`config.mk`:
```
export PLATFORM = asap7
export DESIGN_NAME = gray_ptr_sync_decoder
export DESIGN_NICKNAME = d
export VERILOG_FILES = /design/src/rtl/gray_ptr_sync_decoder.sv
export SDC_FILE = /design/constraint.sdc
export NUM_CORES = 1
export LEC_CHECK = 0
export ABC_AREA = 1
export BUFFER_PORTS_ARGS = -buffer_cell BUFx2_ASAP7_75t_R
export CORE_MARGIN = 1
export CORE_UTILIZATION = 44
export CORNER = TC
export CTS_BUF_LIST = BUFx4_ASAP7_75t_R BUFx8_ASAP7_75t_R BUFx16f_ASAP7_75t_R
export DETAILED_ROUTE_END_ITERATION = 6
export PLACE_DENSITY = 0.66
export SETUP_SLACK_MARGIN = 2.0
export SLEW_MARGIN = 20
export SYNTH_ARGS = -nofsm -noshare
export SYNTH_HDL_FRONTEND = slang
export SYNTH_SLANG_ARGS = --single-unit
```
`constraint.sdc`:
```
# times in ps, capacitances in fF
create_clock -name clk -period 490 [get_ports clk]
set_input_delay 49 -clock clk [delete_from_list [all_inputs] [get_ports clk]]
set_output_delay 49 -clock clk [all_outputs]
set_load 0.5 [all_outputs]
```
`src/rtl/gray_ptr_sync_decoder.sv`:
```
// Purpose: synchronize a gray-coded pointer from the far clock domain, decode it to binary, and report per-cycle advance and illegal steps.
// Latency: a gray_in value shows on gray_sync SYNC_STAGES-1 edges after capture and on bin_out/upd/delta SYNC_STAGES edges after capture.
// Backpressure: none; the consumer must sample upd/delta in the cycle they are asserted.
module gray_ptr_sync_decoder #(
  parameter int WIDTH       = 4,
  parameter int SYNC_STAGES = 2   // legal range 2..4
) (
  input  logic             clk,
  input  logic             rst,
  input  logic [WIDTH-1:0] gray_in,
  input  logic             err_clr,
  output logic [WIDTH-1:0] gray_sync,
  output logic [WIDTH-1:0] bin_out,
  output logic             upd,
  output logic [WIDTH-1:0] delta,
  output logic             step_err,
  output logic             ready
);

  localparam int CW = $clog2(SYNC_STAGES + 1);

  typedef enum logic {WARMUP = 1'b0, RUN = 1'b1} state_t;

  state_t           state;
  logic [CW-1:0]    warm_cnt;
  logic [WIDTH-1:0] sync_q [SYNC_STAGES];
  logic [WIDTH-1:0] prev_gray;
  logic [WIDTH-1:0] bin_dec;
  logic [WIDTH-1:0] gray_diff;
  logic             changed;
  logic             multi_bit;

  // Plain flop chain for the CDC crossing; nothing may sit between stages.
  always_ff @(posedge clk or posedge rst) begin
    if (rst) begin
      for (int i = 0; i < SYNC_STAGES; i++) sync_q[i] <= '0;
    end else begin
      sync_q[0] <= gray_in;
      for (int i = 1; i < SYNC_STAGES; i++) sync_q[i] <= sync_q[i-1];
    end
  end

  assign gray_sync = sync_q[SYNC_STAGES-1];

  // Gray-to-binary: each binary bit is the XOR of all gray bits at or above it.
  always_comb begin
    bin_dec = '0;
    for (int i = 0; i < WIDTH; i++) bin_dec[i] = ^(gray_sync >> i);
  end

  // A step is illegal when more than one gray bit flips; x & (x-1) is nonzero exactly then.
  assign gray_diff = gray_sync ^ prev_gray;
  assign changed   = |gray_diff;
  assign multi_bit = |(gray_diff & (gray_diff - WIDTH'(1)));

  // Warm-up/run FSM with registered decode, change pulse, delta and sticky error.
  always_ff @(posedge clk or posedge rst) begin
    if (rst) begin
      state     <= WARMUP;
      warm_cnt  <= '0;
      prev_gray <= '0;
      bin_out   <= '0;
      upd       <= 1'b0;
      delta     <= '0;
      step_err  <= 1'b0;
      ready     <= 1'b0;
    end else begin
      // Decode and history track in both states so RUN starts with no stale step.
      bin_out   <= bin_dec;
      prev_gray <= gray_sync;
      case (state)
        WARMUP: begin
          upd   <= 1'b0;
          delta <= '0;
          if (warm_cnt == CW'(SYNC_STAGES)) begin
            state <= RUN;
            ready <= 1'b1;
          end else begin
            warm_cnt <= warm_cnt + CW'(1);
          end
        end
        RUN: begin
          upd   <= changed;
          delta <= changed ? (bin_dec - bin_out) : '0;
          // A fresh error outranks a simultaneous clear.
          if (changed && multi_bit) step_err <= 1'b1;
          else if (err_clr)         step_err <= 1'b0;
        end
        default: state <= WARMUP;
      endcase
    end
  end

endmodule
```
# Yosys cells after proc, flatten, opt, wreduce, memory -nomap -nowiden
# Cells that the tools add are included.
# W data, S select, Z words.
dict set report op_classes {
  shift 0
  add_sub_neg 3
  eq_ne 1
  mul 0
  reduce_logical 11
  magnitude_cmp 0
  div_mod_pow 0
  muxes 7
  n_bitwise 4
}
# operator count
set op_table {}
lappend op_table {{$reduce_xor A4 Y1} 4}
lappend op_table {{$pmux W4 S2} 1}
lappend op_table {{$reduce_or A4 Y1} 2}
lappend op_table {{$reduce_and A2 Y1} 3}
lappend op_table {{$and A4 B4 Y4} 1}
lappend op_table {{$mux W1} 4}
lappend op_table {{$mux W4} 1}
lappend op_table {{$sub A4 B1 Y4 const B} 1}
lappend op_table {{$sub A4 B4 Y4} 1}
lappend op_table {{$xor A4 B4 Y4} 1}
lappend op_table {{$add A2 B1 Y2 const B} 1}
lappend op_table {{$eq A2 B2 Y1 const B} 1}
lappend op_table {{$not A1 Y1} 2}
lappend op_table {{$pmux W1 S2} 1}
lappend op_table {{$reduce_bool A2 Y1} 1}
lappend op_table {{$logic_and A1 B1 Y1} 1}
dict set report word_totals {
  ff_bits 26
  output_inout_bits 15
  n_memories 0
  latchBits 0
  in_bits 7
  rom_bits 0
  ramBits 0
  elab_cells 36
}

# Longest topological paths before layout
# Gate-level depths: netlist of the first run.
dict set report depth {
  word_depth 7
  ltp_mapped 9
  ltp_nobuf 8
}

# Least setup slack after synthesis of the first run
# No wires, ideal clock.
dict set report synth_timing {
  path_type {flip-flop to flip-flop}
  startpoint {register sync_q, in the netlist gray_sync[2]}
  endpoint {register delta[2]}
  period_less_slack_ps 261.2
  n_path_buf 1
  setup_time_ps 19.6
  arrival_time_ps 241.6
  t_required_ps 470.4
  path_slack_ps 228.8
  stages_incl_launch_ff 8
  cell_sequence {DFFASRHQNx1 > BUFx3 > XOR2x2 > XOR2x2 > NOR2x2 > OA21x2 > XOR2x2 > NOR2x2}
}
dict set report synth_via {
  elab_chain_len 4
  word_cells_on_any_way 8
  classes_between {add/sub: 1; mux: 2; bitwise: 1; reduce/logical: 4}
}
# element line_no
set synth_lines {}
lappend synth_lines {{from (decl)} 26} ;# logic [WIDTH-1:0] sync_q [SYNC_STAGES];
lappend synth_lines {{$reduce_xor A4 Y1} 48} ;# for (int i = 0; i < WIDTH; i++) bin_dec[i] = ^(gray_sync >> i);
lappend synth_lines {{via bin_dec[2]} 28} ;# logic [WIDTH-1:0] bin_dec;
lappend synth_lines {{$sub A4 B4 Y4} 84} ;# delta <= changed ? (bin_dec - bin_out) : '0;
lappend synth_lines {{$mux W4} 84}
lappend synth_lines {{$pmux W4 S2} 71} ;# case (state)
lappend synth_lines {{to (signal assigned)} 84}
lappend synth_lines {{to (decl)} 15} ;# output logic [WIDTH-1:0] delta,
# The timed path passes the listed nets, and every way through them passes these cells.
# A chain may end at the register's enable or synchronous reset.

# Worst setup path after layout of the first run
# Ends and elaborated chain as after synthesis.

==> flow_summary.rst, run 1 <==
.. list-table::
   :header-rows: 1

   * - Metric
     - Value
   * - Maximum resistive drop on vdd
     - 0.00187 V
   * - Worst path buffer plus inverter count
     - 0
   * - Most frequent cells in the layout
     - INVx1_ASAP7_75t_R (28), DFFASRHQNx1_ASAP7_75t_R (25), TIEHIx1_ASAP7_75t_R (25), BUFx2_ASAP7_75t_R (25), NAND2x1_ASAP7_75t_R (14)
   * - Initial Utilization
     - 0.453
   * - Power density cells
     - between 5000 and 6000 mW/mm²
   * - RSZ-0062 raised after global routing
     - no
   * - Number of clock sinks seen by CTS
     - 25
   * - Chip Height
     - around 8.4 µm
   * - Number of maximum-capacitance violations
     - 0
   * - Number of port buffers
     - 21
   * - Nature of the critical path startpoint
     - flop
   * - Category of the critical setup timing path
     - reg2reg
   * - Mapped Cells
     - between 100 and 150
   * - Pin count of the biggest net entering global routing
     - 26
   * - Crit share post-route
     - 0.579
   * - Filler cell count in the final layout
     - around 210
   * - Number of register bits inferred by synthesis
     - 25
   * - Static power due to leakage
     - 12.6 nW
   * - Clock buffer depth
     - 2
   * - Layout Nets
     - ~170
   * - Final sum of negative setup slack
     - 0 ps
   * - Cell area after placement
     - between 20 and 25 µm²
   * - First-pass DRT Iterations
     - 3
   * - Cell chain of the critical path
     - XOR2x2 -> XOR2x2 -> NOR2x2 -> OA21x2 -> XOR2x2 -> NOR2x2
   * - Antenna-violating nets left
     - 0
   * - M3 routed WL
     - 128 µm
   * - Area overhead of the layout relative to synthesis
     - 21.9%
   * - Hold violation total from the final report
     - 0
   * - Top Family by Delay on Critical Path
     - XOR/XNOR gates
   * - Hold WC Path Type
     - in2reg
   * - Register share of total power
     - 0.480
   * - Internal power
     - 0.0857 mW
   * - Total wirelength of the detailed-routed design
     - 236 µm
   * - Number of vias after detailed routing
     - roughly 990
   * - Number of global-route vias before repair
     - 1017
   * - Mean Syn Cell Area
     - 0.147 µm²
   * - Largest stage delay on the critical path
     - 83 ps
   * - Slowest CP cell
     - DFFASRHQNx1_ASAP7_75t_R
   * - Type of destination of the critical path
     - flop
   * - Final critical path time including I/O delays and setup
     - roughly 280 ps
   * - Final number of max-transition violations
     - 0
   * - Minimum hold slack
     - 8.81 ps
   * - Total global routing overflow
     - 0
   * - Data required, critical path
     - 527 ps
   * - 1st-iter DRT viols
     - 25
   * - Worst Max-Slew Pin Slew
     - approximately 200 ps
   * - Routability congestion estimate
     - 0.468
   * - Routed length on M2
     - 77 µm
   * - Count of synthesis-stage warnings from yosys
     - 1
   * - Critical path's most frequent cell
     - XOR2x2_ASAP7_75t_R
   * - Overall die area
     - 69.8 µm²
   * - Count of endpoints failing setup in the final report
     - 0
   * - Leading cell type in the layout, fill and taps excluded
     - INVx1_ASAP7_75t_R
   * - Combinational power share
     - 0.287
   * - Clock power share
     - 0.234
   * - Post-CTS clock slew at the launch and capture registers of the worst setup and hold paths
     - 26 ps
   * - Cell Area, Synth
     - 17.8 µm²
   * - P_sw
     - 0.0403 mW
   * - Largest fanout on the critical path
     - 7
   * - Detailed-routed wire length on M4
     - roughly 21 µm
   * - Post-route standard cell area excluding fillers
     - 21.7 µm²
   * - Worst-Skew Late Latency
     - between 50 and 60 ps
   * - Relative slew slack
     - 0.368
   * - Count of inserted antenna diode cells
     - 0
   * - Vias per cell
     - 4.70
   * - Routed length per instance
     - about 1.1 µm
   * - Worst path arrival time
     - 321 ps
   * - Clock tree from TritonCTS
     - built
   * - Combined global-route utilization of all metal layers
     - 0.0470
   * - Proportion of synthesized chip area in sequential cells
     - 0.533
   * - Layout cell share with drive strength beyond 1
     - 0.273
   * - Status
     - completed
   * - Count of pins on the block boundary
     - 22
   * - Final Skew
     - 3.10 ps
   * - Die outline width
     - approximately 8.4 µm
   * - DRC errors left
     - 0
   * - Clock root buffer master
     - BUFx4_ASAP7_75t_R
   * - Net Sw Frac
     - 0.320
   * - Std cell rows
     - 23
   * - Post-synthesis cell type count
     - 18
   * - Half-perimeter wire length of the detailed placement result
     - 193 µm
   * - Global-route wire length before repair
     - 411 µm
   * - Total CTS buffers
     - 3
   * - Max H-tree Level
     - 1
   * - Core outline area
     - 39.2 µm²
   * - Count of instances resized after the clock tree is built
     - 0
   * - FMAX
     - 3.53 GHz
-- cell families after synthesis --
logic type             Yosys count  share of synthesized area
buffers and inverters           37                      0.107
AND/OR/NAND/NOR                 30                      0.158
flip-flops                      25                      0.533
AO/OA/AOI/OAI                   18                      0.108
XOR/XNOR                        10                     0.0902
other                            1                    0.00246
-- power by group through the flow --
stage                     Combinational, mW  Sequential (mW)  Clock, mW
after CTS                            0.0365           0.0605     0.0302
after global placement               0.0356           0.0620          0
after detailed placement             0.0360           0.0621          0
final                                0.0361           0.0605     0.0294
after floorplan                      0.0294           0.0610          0
after global routing                 0.0385           0.0608     0.0319
-- routing by layer --
| metal | GRT usage | vias up | part of all wire |
|---|---|---|---|
| M1 | - | 409 | - |
| M2 | 0.0833 | 537 | 0.33 |
| M3 | 0.104 | 33 | 0.54 |
| M4 | 0.0248 | 12 | 0.089 |
| M5 | 0.0184 | 0 | 0.038 |
| M6 | 0 | 0 | 0 |
| M7 | 0 | - | 0 |
-- synthesized netlist by cell type --
cell type                 n  area (µm²)
AND3x1_ASAP7_75t_R        2       0.175
NOR2x2_ASAP7_75t_R        2       0.292
NAND2x1_ASAP7_75t_R      14        1.22
XNOR2x2_ASAP7_75t_R       1       0.160
BUFx3_ASAP7_75t_R         2       0.175
AO21x1_ASAP7_75t_R        5       0.437
AOI21x1_ASAP7_75t_R       5       0.583
NOR2x1_ASAP7_75t_R       10       0.875
AND2x2_ASAP7_75t_R        1      0.0875
OAI21x1_ASAP7_75t_R       5       0.583
INVx1_ASAP7_75t_R        28        1.22
OA21x2_ASAP7_75t_R        2       0.204
TIEHIx1_ASAP7_75t_R       1      0.0437
XOR2x2_ASAP7_75t_R        9        1.44
NAND3x1_ASAP7_75t_R       1       0.160
DFFASRHQNx1_ASAP7_75t_R  25        9.48
OA211x2_ASAP7_75t_R       1       0.117
BUFx2_ASAP7_75t_R         7       0.510
-- metrics by stage --
| stage | power [mW] | worst slack, ps | cells | utilization |
|---|---|---|---|---|
| global placement | 0.0975 | 216 | 203 | 0.535 |
| global route | 0.131 | 198 | 211 | 0.552 |
| floorplan | 0.0904 | 229 | 145 | - |
| CTS | 0.127 | 207 | 211 | 0.552 |
| detailed placement | 0.0981 | 212 | 203 | 0.535 |
| finish | 0.126 | 206 | 211 | 0.552 |
-- flip-flops by register name, indices dropped and copies added (netlist names) --
name,count
ready,1
sync_q,4
bin_out,4
upd,1
delta,4
prev_gray,3
state,1
warm_cnt,2
step_err,1
gray_sync,4
-- what timing repair did --
action | 4_1_cts | 5_1_grt
setup buffers | 0 | 0
hold buffers | 4 | 0
hold endpoints to repair | 4 | 0
-- path summary, 6_finish.rpt --
check                        startpoint           end  slack (ps)  cells after the start
max                        gray_sync[2]      delta[2]         206                      6
min                          gray_in[0]     sync_q[4]           9                      2
max reg2reg                gray_sync[2]      delta[2]         206                      6
min reg2reg                   sync_q[6]  gray_sync[2]          46                      1
max in group asynchronous           rst      delta[3]         413                      2
min in group asynchronous           rst     sync_q[5]          41                      2
-- worst register-to-register path, stage delays in order, from the launching register on --
cell and delay, ps:
DFFASRHQNx1_ASAP7_75t_R 83, XOR2x2_ASAP7_75t_R 53, XOR2x2_ASAP7_75t_R 46, NOR2x2_ASAP7_75t_R 18, OA21x2_ASAP7_75t_R 28, XOR2x2_ASAP7_75t_R 29, NOR2x2_ASAP7_75t_R 9
-- final cells by class --
| cell class | count | area (µm²) | area share |
|---|---|---|---|
| Clock inverter | 1 | 0.0583 | 0.00269 |
| Sequential cell | 25 | 9.48 | 0.437 |
| Inverter | 28 | 1.22 | 0.0565 |
| Tie cell | 25 | 1.09 | 0.0505 |
| Tap cell | 46 | 1.34 | 0.0619 |
| Timing Repair Buffer | 25 | 1.82 | 0.0841 |
| Multi-Input combinational cell | 58 | 6.34 | 0.293 |
| Clock buffer | 3 | 0.306 | 0.0141 |
(Power assumes the default switching activity.)
==> run 2, diff against run 1 <==
- clock period: 490 -> 290 ps (I/O delays scaled with it)
==> run 2 against run 1 <==
Sequential share of layout area shrank 1.3 points. Setup slack lost 170 ps. Clock-buffer cell count is the same. Design area grew 3.0%. Sequential power grew 67%. Hold slack lost 4.6 ps. Clock power grew 82%. Power grew 73%. Critical path type unchanged.
==> flow_summary.rst, run 2 (synthesized netlist as in run 1, its figures left out) <==
.. list-table::
   :header-rows: 1

   * - Metric
     - Value
   * - 1st-iter DRT viols
     - 17 (-32%)
   * - Layout Nets
     - 181 (+4.6%)
   * - Post-route standard cell area excluding fillers
     - 22.3 µm² (+3.0%)
   * - Static power due to leakage
     - 13.3 nW (+5.6%)
   * - Minimum hold slack
     - 4.24 ps (-4.57 ps)
   * - Total wirelength of the detailed-routed design
     - 246 µm (+4.2%)
   * - Worst R2R Path Depth
     - 6 (unchanged)
   * - Chip Height
     - 8.36 µm (unchanged)
   * - Combinational power share
     - 0.292 (+0.005)
   * - First-pass DRT Iterations
     - 3 (unchanged)
   * - Final sum of negative setup slack
     - 0 ps (unchanged)
   * - Worst-Skew Late Latency
     - 55 ps (about the same)
   * - Overall die area
     - 69.8 µm² (unchanged)
   * - Type of destination of the critical path
     - flop
   * - Reg-to-reg startpoint
     - gray_sync[3]
   * - Max H-tree Level
     - 1 (unchanged)
   * - Layout cell share with drive strength beyond 1
     - 0.306 (+0.0336)
   * - Logic depth of the worst path, buffers included
     - 6 (unchanged)
   * - Setup bufs post-CTS
     - 0 (unchanged)
   * - Clock power share
     - 0.244 (+0.010)
   * - Net Sw Frac
     - 0.326 (+0.00614)
   * - Largest stage delay on the critical path
     - 68 ps (-16 ps)
   * - M3 routed WL
     - 133 µm (+3.9%)
   * - Hold violation total from the final report
     - 0 (unchanged)
   * - Number of vias after detailed routing
     - 1032 (+4.1%)
   * - Number of global-route vias before repair
     - 1005 (-1.2%)
   * - FMAX
     - 3.91 GHz (+11%)
   * - Maximum resistive drop on vdd
     - 0.00273 V (+46%)
   * - Share of the core filled with cells in the final layout
     - 0.569 (+0.0167)
   * - RSZ-0062 raised after global routing
     - no
   * - Worst path arrival time
     - 297 ps (-24 ps)
   * - Power density cells
     - 9780 mW/mm² (+68%)
   * - Number of clock sinks seen by CTS
     - 25 (unchanged)
   * - Core outline area
     - 39.2 µm² (unchanged)
   * - Antenna-violating nets left
     - 0 (unchanged)
   * - Filler cell count in the final layout
     - 212 (-0.93%)
   * - Number of port buffers
     - 21 (unchanged)
   * - Crit share post-route
     - 0.883 (+0.304)
   * - Die outline width
     - 8.36 µm (unchanged)
   * - Top Family by Delay on Critical Path
     - XOR/XNOR gates
   * - Final critical path time including I/O delays and setup
     - 256 ps (-27.5 ps)
   * - Critical path's most frequent cell
     - XOR2x2_ASAP7_75t_R
   * - Register share of total power
     - 0.463 (-0.017)
   * - Global-route wire length before repair
     - 434 µm (+5.6%)
   * - P_sw
     - 0.0711 mW (+77%)
   * - Clock buffer depth
     - 2 (unchanged)
   * - Count of inserted antenna diode cells
     - 0 (unchanged)
   * - Vias per cell
     - 4.71 (+0.33%)
   * - Worst setup path startpoint
     - gray_sync[3]
   * - Internal power
     - 0.147 mW (+72%)
   * - Initial Utilization
     - 0.453 (unchanged)
   * - Slowest CP cell
     - DFFASRHQNx1_ASAP7_75t_R
   * - Worst Hold Launch
     - gray_in[2]
   * - Largest fanout on the critical path
     - 7 (unchanged)
   * - Critical register-to-register path endpoint
     - delta[2]
   * - Hold WC Path Type
     - in2reg
   * - Half-perimeter wire length of the detailed placement result
     - 197 µm (+2.0%)
   * - Category of the critical setup timing path
     - reg2reg
   * - Detailed-routed wire length on M4
     - 19 µm (-9.5%)
   * - Clock tree from TritonCTS
     - built
   * - Total global routing overflow
     - 0 (unchanged)
   * - Leading cell type in the layout, fill and taps excluded
     - BUFx2_ASAP7_75t_R
   * - Worst Max-Slew Pin Slew
     - 206 ps (+3.59 ps)
   * - Cell chain of the critical path
     - XOR2x2 -> XOR2x2 -> NOR2x2 -> OA21x2 -> XOR2x2 -> NOR2x2
   * - Routed length on M2
     - 85 µm (+10%)
   * - Final number of max-transition violations
     - 0 (unchanged)
   * - Cell area after placement
     - 21.3 µm² (+1.2%)
   * - Most frequent cells in the layout
     - BUFx2_ASAP7_75t_R (30), INVx1_ASAP7_75t_R (28), DFFASRHQNx1_ASAP7_75t_R (25), TIEHIx1_ASAP7_75t_R (25), NAND2x1_ASAP7_75t_R (14)
   * - DRC errors left
     - 0 (unchanged)
   * - Area overhead of the layout relative to synthesis
     - 25.6%
   * - Std cell rows
     - 23 (unchanged)
   * - Data required, critical path
     - 331 ps (-196 ps)
   * - Count of pins on the block boundary
     - 22 (unchanged)
   * - CP endpoint
     - delta[2]
   * - Reg-to-reg setup timing slack
     - 34 ps (-172 ps)
   * - Status
     - completed
   * - Relative slew slack
     - 0.357 (-0.0112)
   * - Post-CTS clock slew at the launch and capture registers of the worst setup and hold paths
     - 28 ps (+2 ps)
   * - Final Skew
     - 2.99 ps (-0.107 ps)
   * - Worst path buffer plus inverter count
     - 0 (unchanged)
   * - Clock root buffer master
     - BUFx4_ASAP7_75t_R
   * - Routed length per instance
     - 1.12 µm (+0.43%)
   * - Combined global-route utilization of all metal layers
     - 0.0498 (+0.00275)
   * - Count of endpoints failing setup in the final report
     - 0 (unchanged)
   * - Number of maximum-capacitance violations
     - 0 (unchanged)
   * - Total CTS buffers
     - 3 (unchanged)
   * - Nature of the critical path startpoint
     - flop
   * - Pin count of the biggest net entering global routing
     - 26 (unchanged)
   * - Routability congestion estimate
     - 0.480 (+2.6%)
[run 2: stage by stage]
stage | std cells | setup slack (ps) | power (mW)
floorplan | 145 | 28.8 | 0.153
global placement | 206 | 39.0 | 0.166
detailed placement | 206 | 34.3 | 0.166
CTS | 219 | 32.7 | 0.220
global route | 219 | 26.5 | 0.227
finish | 219 | 34.0 | 0.218
[run 2: repair_timing]
item                                    4_1_cts  5_1_grt
endpoints found under the setup margin        0        0
hold buffers                                  9        0
gates resized for setup                       0        0
endpoints found under the hold margin         5        0
[run 2: worst min path at each step]
stage | endpoint | slack [ps] | depth (start not counted)
global route | sync_q[6] | 2 | 3
floorplan | sync_q[4] | 19 | 0
CTS | sync_q[4] | 4 | 3
finish | sync_q[6] | 4 | 3
detailed placement | sync_q[7] | 34 | 1
global placement | sync_q[4] | 34 | 1
[run 2: worst register-to-register path, stage delays in order, from the launching register on]
cell                     delay (ps)
DFFASRHQNx1_ASAP7_75t_R          68
XOR2x2_ASAP7_75t_R               54
XOR2x2_ASAP7_75t_R               38
NOR2x2_ASAP7_75t_R               18
OA21x2_ASAP7_75t_R               27
XOR2x2_ASAP7_75t_R               29
NOR2x2_ASAP7_75t_R                9
[run 2: cell type report]
cell class / instances / area [µm²] / area share
clock inverters: 1 / 0.0875 / 0.00392
multi-input cells: 58 / 6.34 / 0.284
flip-flops and latches: 25 / 9.48 / 0.425
tie cells: 25 / 1.09 / 0.0490
clock buffers: 3 / 0.306 / 0.0137
well taps: 46 / 1.34 / 0.0601
repair buffers: 33 / 2.45 / 0.110
inverters: 28 / 1.22 / 0.0549
[run 2: power groups by stage]
stage | Sequential (mW) | Clock (mW) | Combinational, mW
4_1_cts | 0.101 | 0.0542 | 0.0646
3_3_place_gp | 0.104 | 0 | 0.0618
2_1_floorplan | 0.103 | 0 | 0.0497
5_1_grt | 0.102 | 0.0572 | 0.0680
6_report | 0.101 | 0.0534 | 0.0638
3_5_place_dp | 0.104 | 0 | 0.0625
[run 2: per-layer routing]
metal  part of all wire  vias to the layer above  global-route usage
M2                 0.35                      567              0.0914
M3                 0.54                       30               0.108
M6                    0                        0                   0
M1                    -                      425                   -
M5                0.028                        0              0.0216
M4                0.077                       10              0.0230
M7                    0                        -                   0
==> run 3, diff against run 2 <==
- CORE_UTILIZATION: 44 -> 56
- GPL_ROUTABILITY_DRIVEN: not set -> 1
- PLACE_DENSITY: 0.66 -> 0.8
==> run 3 against run 2 <==
Hold slack improved by 0.31 ps. Highest routed layer unchanged. Power about the same. Combinational power about the same. Sequential cell count unchanged. Largest power group unchanged. Clock skew increased by 0.27 ps. Critical path depth unchanged.
==> flow_summary.rst, run 3 (synthesized netlist as in run 1, its figures left out) <==
.. list-table::
   :header-rows: 1

   * - Metric
     - Value
   * - Status
     - completed
   * - Count of inserted antenna diode cells
     - 0 (unchanged)
   * - Data required, critical path
     - 328 ps (-3 ps)
   * - Most frequent cells in the layout
     - BUFx2_ASAP7_75t_R (30), INVx1_ASAP7_75t_R (28), DFFASRHQNx1_ASAP7_75t_R (25), TIEHIx1_ASAP7_75t_R (25), NAND2x1_ASAP7_75t_R (14)
   * - Routability congestion estimate
     - 0.498 (+3.8%)
   * - RSZ-0062 raised after global routing
     - no
   * - Global-route wire length before repair
     - 434 µm (unchanged)
   * - Type of destination of the critical path
     - flop
   * - Clock root buffer master
     - BUFx4_ASAP7_75t_R
   * - Area overhead of the layout relative to synthesis
     - 24.6%
   * - Number of vias after detailed routing
     - 1054 (+2.1%)
   * - Overall die area
     - 58.3 µm² (-17%)
   * - Total wirelength of the detailed-routed design
     - 248 µm (+0.81%)
   * - Pin count of the biggest net entering global routing
     - 26 (unchanged)
   * - Hold WC Path Type
     - in2reg
   * - Final Skew
     - 3.26 ps (+0.274 ps)
   * - Worst path arrival time
     - 299 ps (+2 ps)
   * - Layout Nets
     - 181 (unchanged)
   * - Reg-to-reg startpoint
     - gray_sync[2]
   * - Total global routing overflow
     - 0 (unchanged)
   * - Capture endpoint of the worst hold path
     - sync_q[6]
   * - Post-CTS clock slew at the launch and capture registers of the worst setup and hold paths
     - 28 ps (about the same)
   * - Category of the critical setup timing path
     - reg2reg
   * - Clock tree from TritonCTS
     - built
   * - Worst hold stages
     - 3 (unchanged)
   * - Final number of max-transition violations
     - 0 (unchanged)
   * - P_sw
     - 0.0711 mW (about the same)
   * - Worst R2R Path Depth
     - 6 (unchanged)
   * - Largest fanout on the critical path
     - 7 (unchanged)
   * - FMAX
     - 3.84 GHz (-1.8%)
   * - M3 routed WL
     - 135 µm (+1.5%)
   * - Maximum resistive drop on vdd
     - 0.00581 V (+110%)
   * - Count of endpoints failing setup in the final report
     - 0 (unchanged)
   * - Uppermost signal routing layer after detailed routing
     - M5
   * - Worst-Skew Late Latency
     - 55 ps (about the same)
   * - DRC errors left
     - 0 (unchanged)
   * - Nature of the critical path startpoint
     - flop
   * - Clock buffer depth
     - 2 (unchanged)
   * - Number of port buffers
     - 21 (unchanged)
   * - Worst Max-Slew Pin Slew
     - 203 ps (-3.10 ps)
   * - Half-perimeter wire length of the detailed placement result
     - 204 µm (+3.5%)
   * - Routed length on M2
     - 76 µm (-11%)
   * - Register share of total power
     - 0.464 (about the same)
   * - Minimum setup slack in the final design
     - 29.3 ps (-4.68 ps)
   * - Number of clock sinks seen by CTS
     - 25 (unchanged)
   * - Routed length per instance
     - 1.16 µm (+3.7%)
   * - Total power
     - 0.218 mW (about the same)
   * - Hold violation total from the final report
     - 0 (unchanged)
   * - Vias per cell
     - 4.95 (+5.0%)
   * - First-pass DRT Iterations
     - 2 (-1)
   * - 1st-iter DRT viols
     - 3 (-14)
   * - Count of instances resized after the clock tree is built
     - 0 (unchanged)
   * - Clock power share
     - 0.242 (-0.002)
   * - Total CTS buffers
     - 3 (unchanged)
   * - Detailed-routed wire length on M4
     - 26 µm (+37%)
   * - Hold Buf Count CTS
     - 9 (unchanged)
   * - Die outline width
     - 7.63 µm (-8.6%)
   * - Relative slew slack
     - 0.366 (+0.00969)
   * - Crit share post-route
     - 0.899 (+0.0162)
   * - Critical register-to-register path endpoint
     - delta[2]
   * - Count of pins on the block boundary
     - 22 (unchanged)
   * - Final sum of negative setup slack
     - 0 ps (unchanged)
   * - Antenna-violating nets left
     - 0 (unchanged)
   * - Leading cell type in the layout, fill and taps excluded
     - BUFx2_ASAP7_75t_R
   * - Static power due to leakage
     - 13.3 nW (unchanged)
   * - Core outline area
     - 30.0 µm² (-23%)
   * - Number of global-route vias before repair
     - 1096 (+9.1%)
   * - Layout cell share with drive strength beyond 1
     - 0.306 (unchanged)
   * - Reg-to-reg setup timing slack
     - 29 ps (-5 ps)
   * - Net Sw Frac
     - 0.326 (about the same)
   * - Combinational power share
     - 0.294 (+0.002)
   * - Chip Height
     - 7.63 µm (-8.6%)
   * - Std cell rows
     - 20 (-13%)
   * - Worst Hold Launch
     - gray_in[2]
   * - Initial Utilization
     - 0.592 (+0.139)
   * - Number of maximum-capacitance violations
     - 0 (unchanged)
   * - Power density cells
     - 9860 mW/mm² (+0.79%)
   * - Combined global-route utilization of all metal layers
     - 0.0579 (+0.00810)
   * - Setup bufs post-CTS
     - 0 (unchanged)
   * - Setup slack after placement
     - 32.8 ps (-1.44 ps)
   * - Final critical path time including I/O delays and setup
     - 261 ps (+4.68 ps)
   * - Internal power
     - 0.147 mW (about the same)
   * - Max H-tree Level
     - 1 (unchanged)
[run 3: cell counts in the layout (fill, tap and decap cells not counted)]
No cell type changed its count.
[run 3: power by group through the flow]
stage	clock network, mW	registers [mW]	logic (mW)
2_1_floorplan	0	0.103	0.0497
3_3_place_gp	0	0.104	0.0616
3_5_place_dp	0	0.104	0.0626
4_1_cts	0.0537	0.101	0.0646
5_1_grt	0.0568	0.102	0.0678
6_report	0.0528	0.101	0.0641
[run 3: how the worst max path moves through the flow]
stage,slack [ps],end,start
2_1_floorplan,29,delta[2],gray_sync[2]
3_3_place_gp,39,delta[2],gray_sync[3]
3_5_place_dp,33,delta[2],gray_sync[3]
4_1_cts,30,delta[2],gray_sync[2]
5_1_grt,24,delta[3],gray_sync[2]
6_report,29,delta[2],gray_sync[2]
[run 3: final cells by class]
class                   instances  area [µm²]
flip-flops and latches         25        9.48
fillers                       146        7.89
multi-input cells              58        6.34
repair buffers                 33        2.45
inverters                      28        1.22
well taps                      40        1.17
tie cells                      25        1.09
clock buffers                   3       0.306
clock inverters                 1      0.0875
[run 3: metal layers]
| layer | GRT usage | vias up |
|---|---|---|
| M7 | 0 | - |
| M4 | 0.0283 | 11 |
| M3 | 0.131 | 41 |
| M6 | 0 | 0 |
| M5 | 0.0260 | 0 |
| M1 | - | 425 |
| M2 | 0.0976 | 577 |
[run 3: per-stage QoR]
| stage | util | area, µm² | hold WS (ps) | instances |
|---|---|---|---|---|
| after floorplan | - | 18.8 | 18.6 | 145 |
| after global placement | 0.702 | 21.1 | 34.4 | 200 |
| after detailed placement | 0.702 | 21.1 | 34.6 | 200 |
| after CTS | 0.737 | 22.1 | 4.24 | 213 |
| after global routing | 0.737 | 22.1 | 2.27 | 213 |
| final | 0.737 | 22.1 | 4.55 | 213 |
[run 3: critical path, stage by stage (launching register included)]
cell and delay [ps]:
DFFASRHQNx1_ASAP7_75t_R 67, XOR2x2_ASAP7_75t_R 46, XOR2x2_ASAP7_75t_R 45, NOR2x2_ASAP7_75t_R 18
OA21x2_ASAP7_75t_R 29, XOR2x2_ASAP7_75t_R 29, NOR2x2_ASAP7_75t_R 9
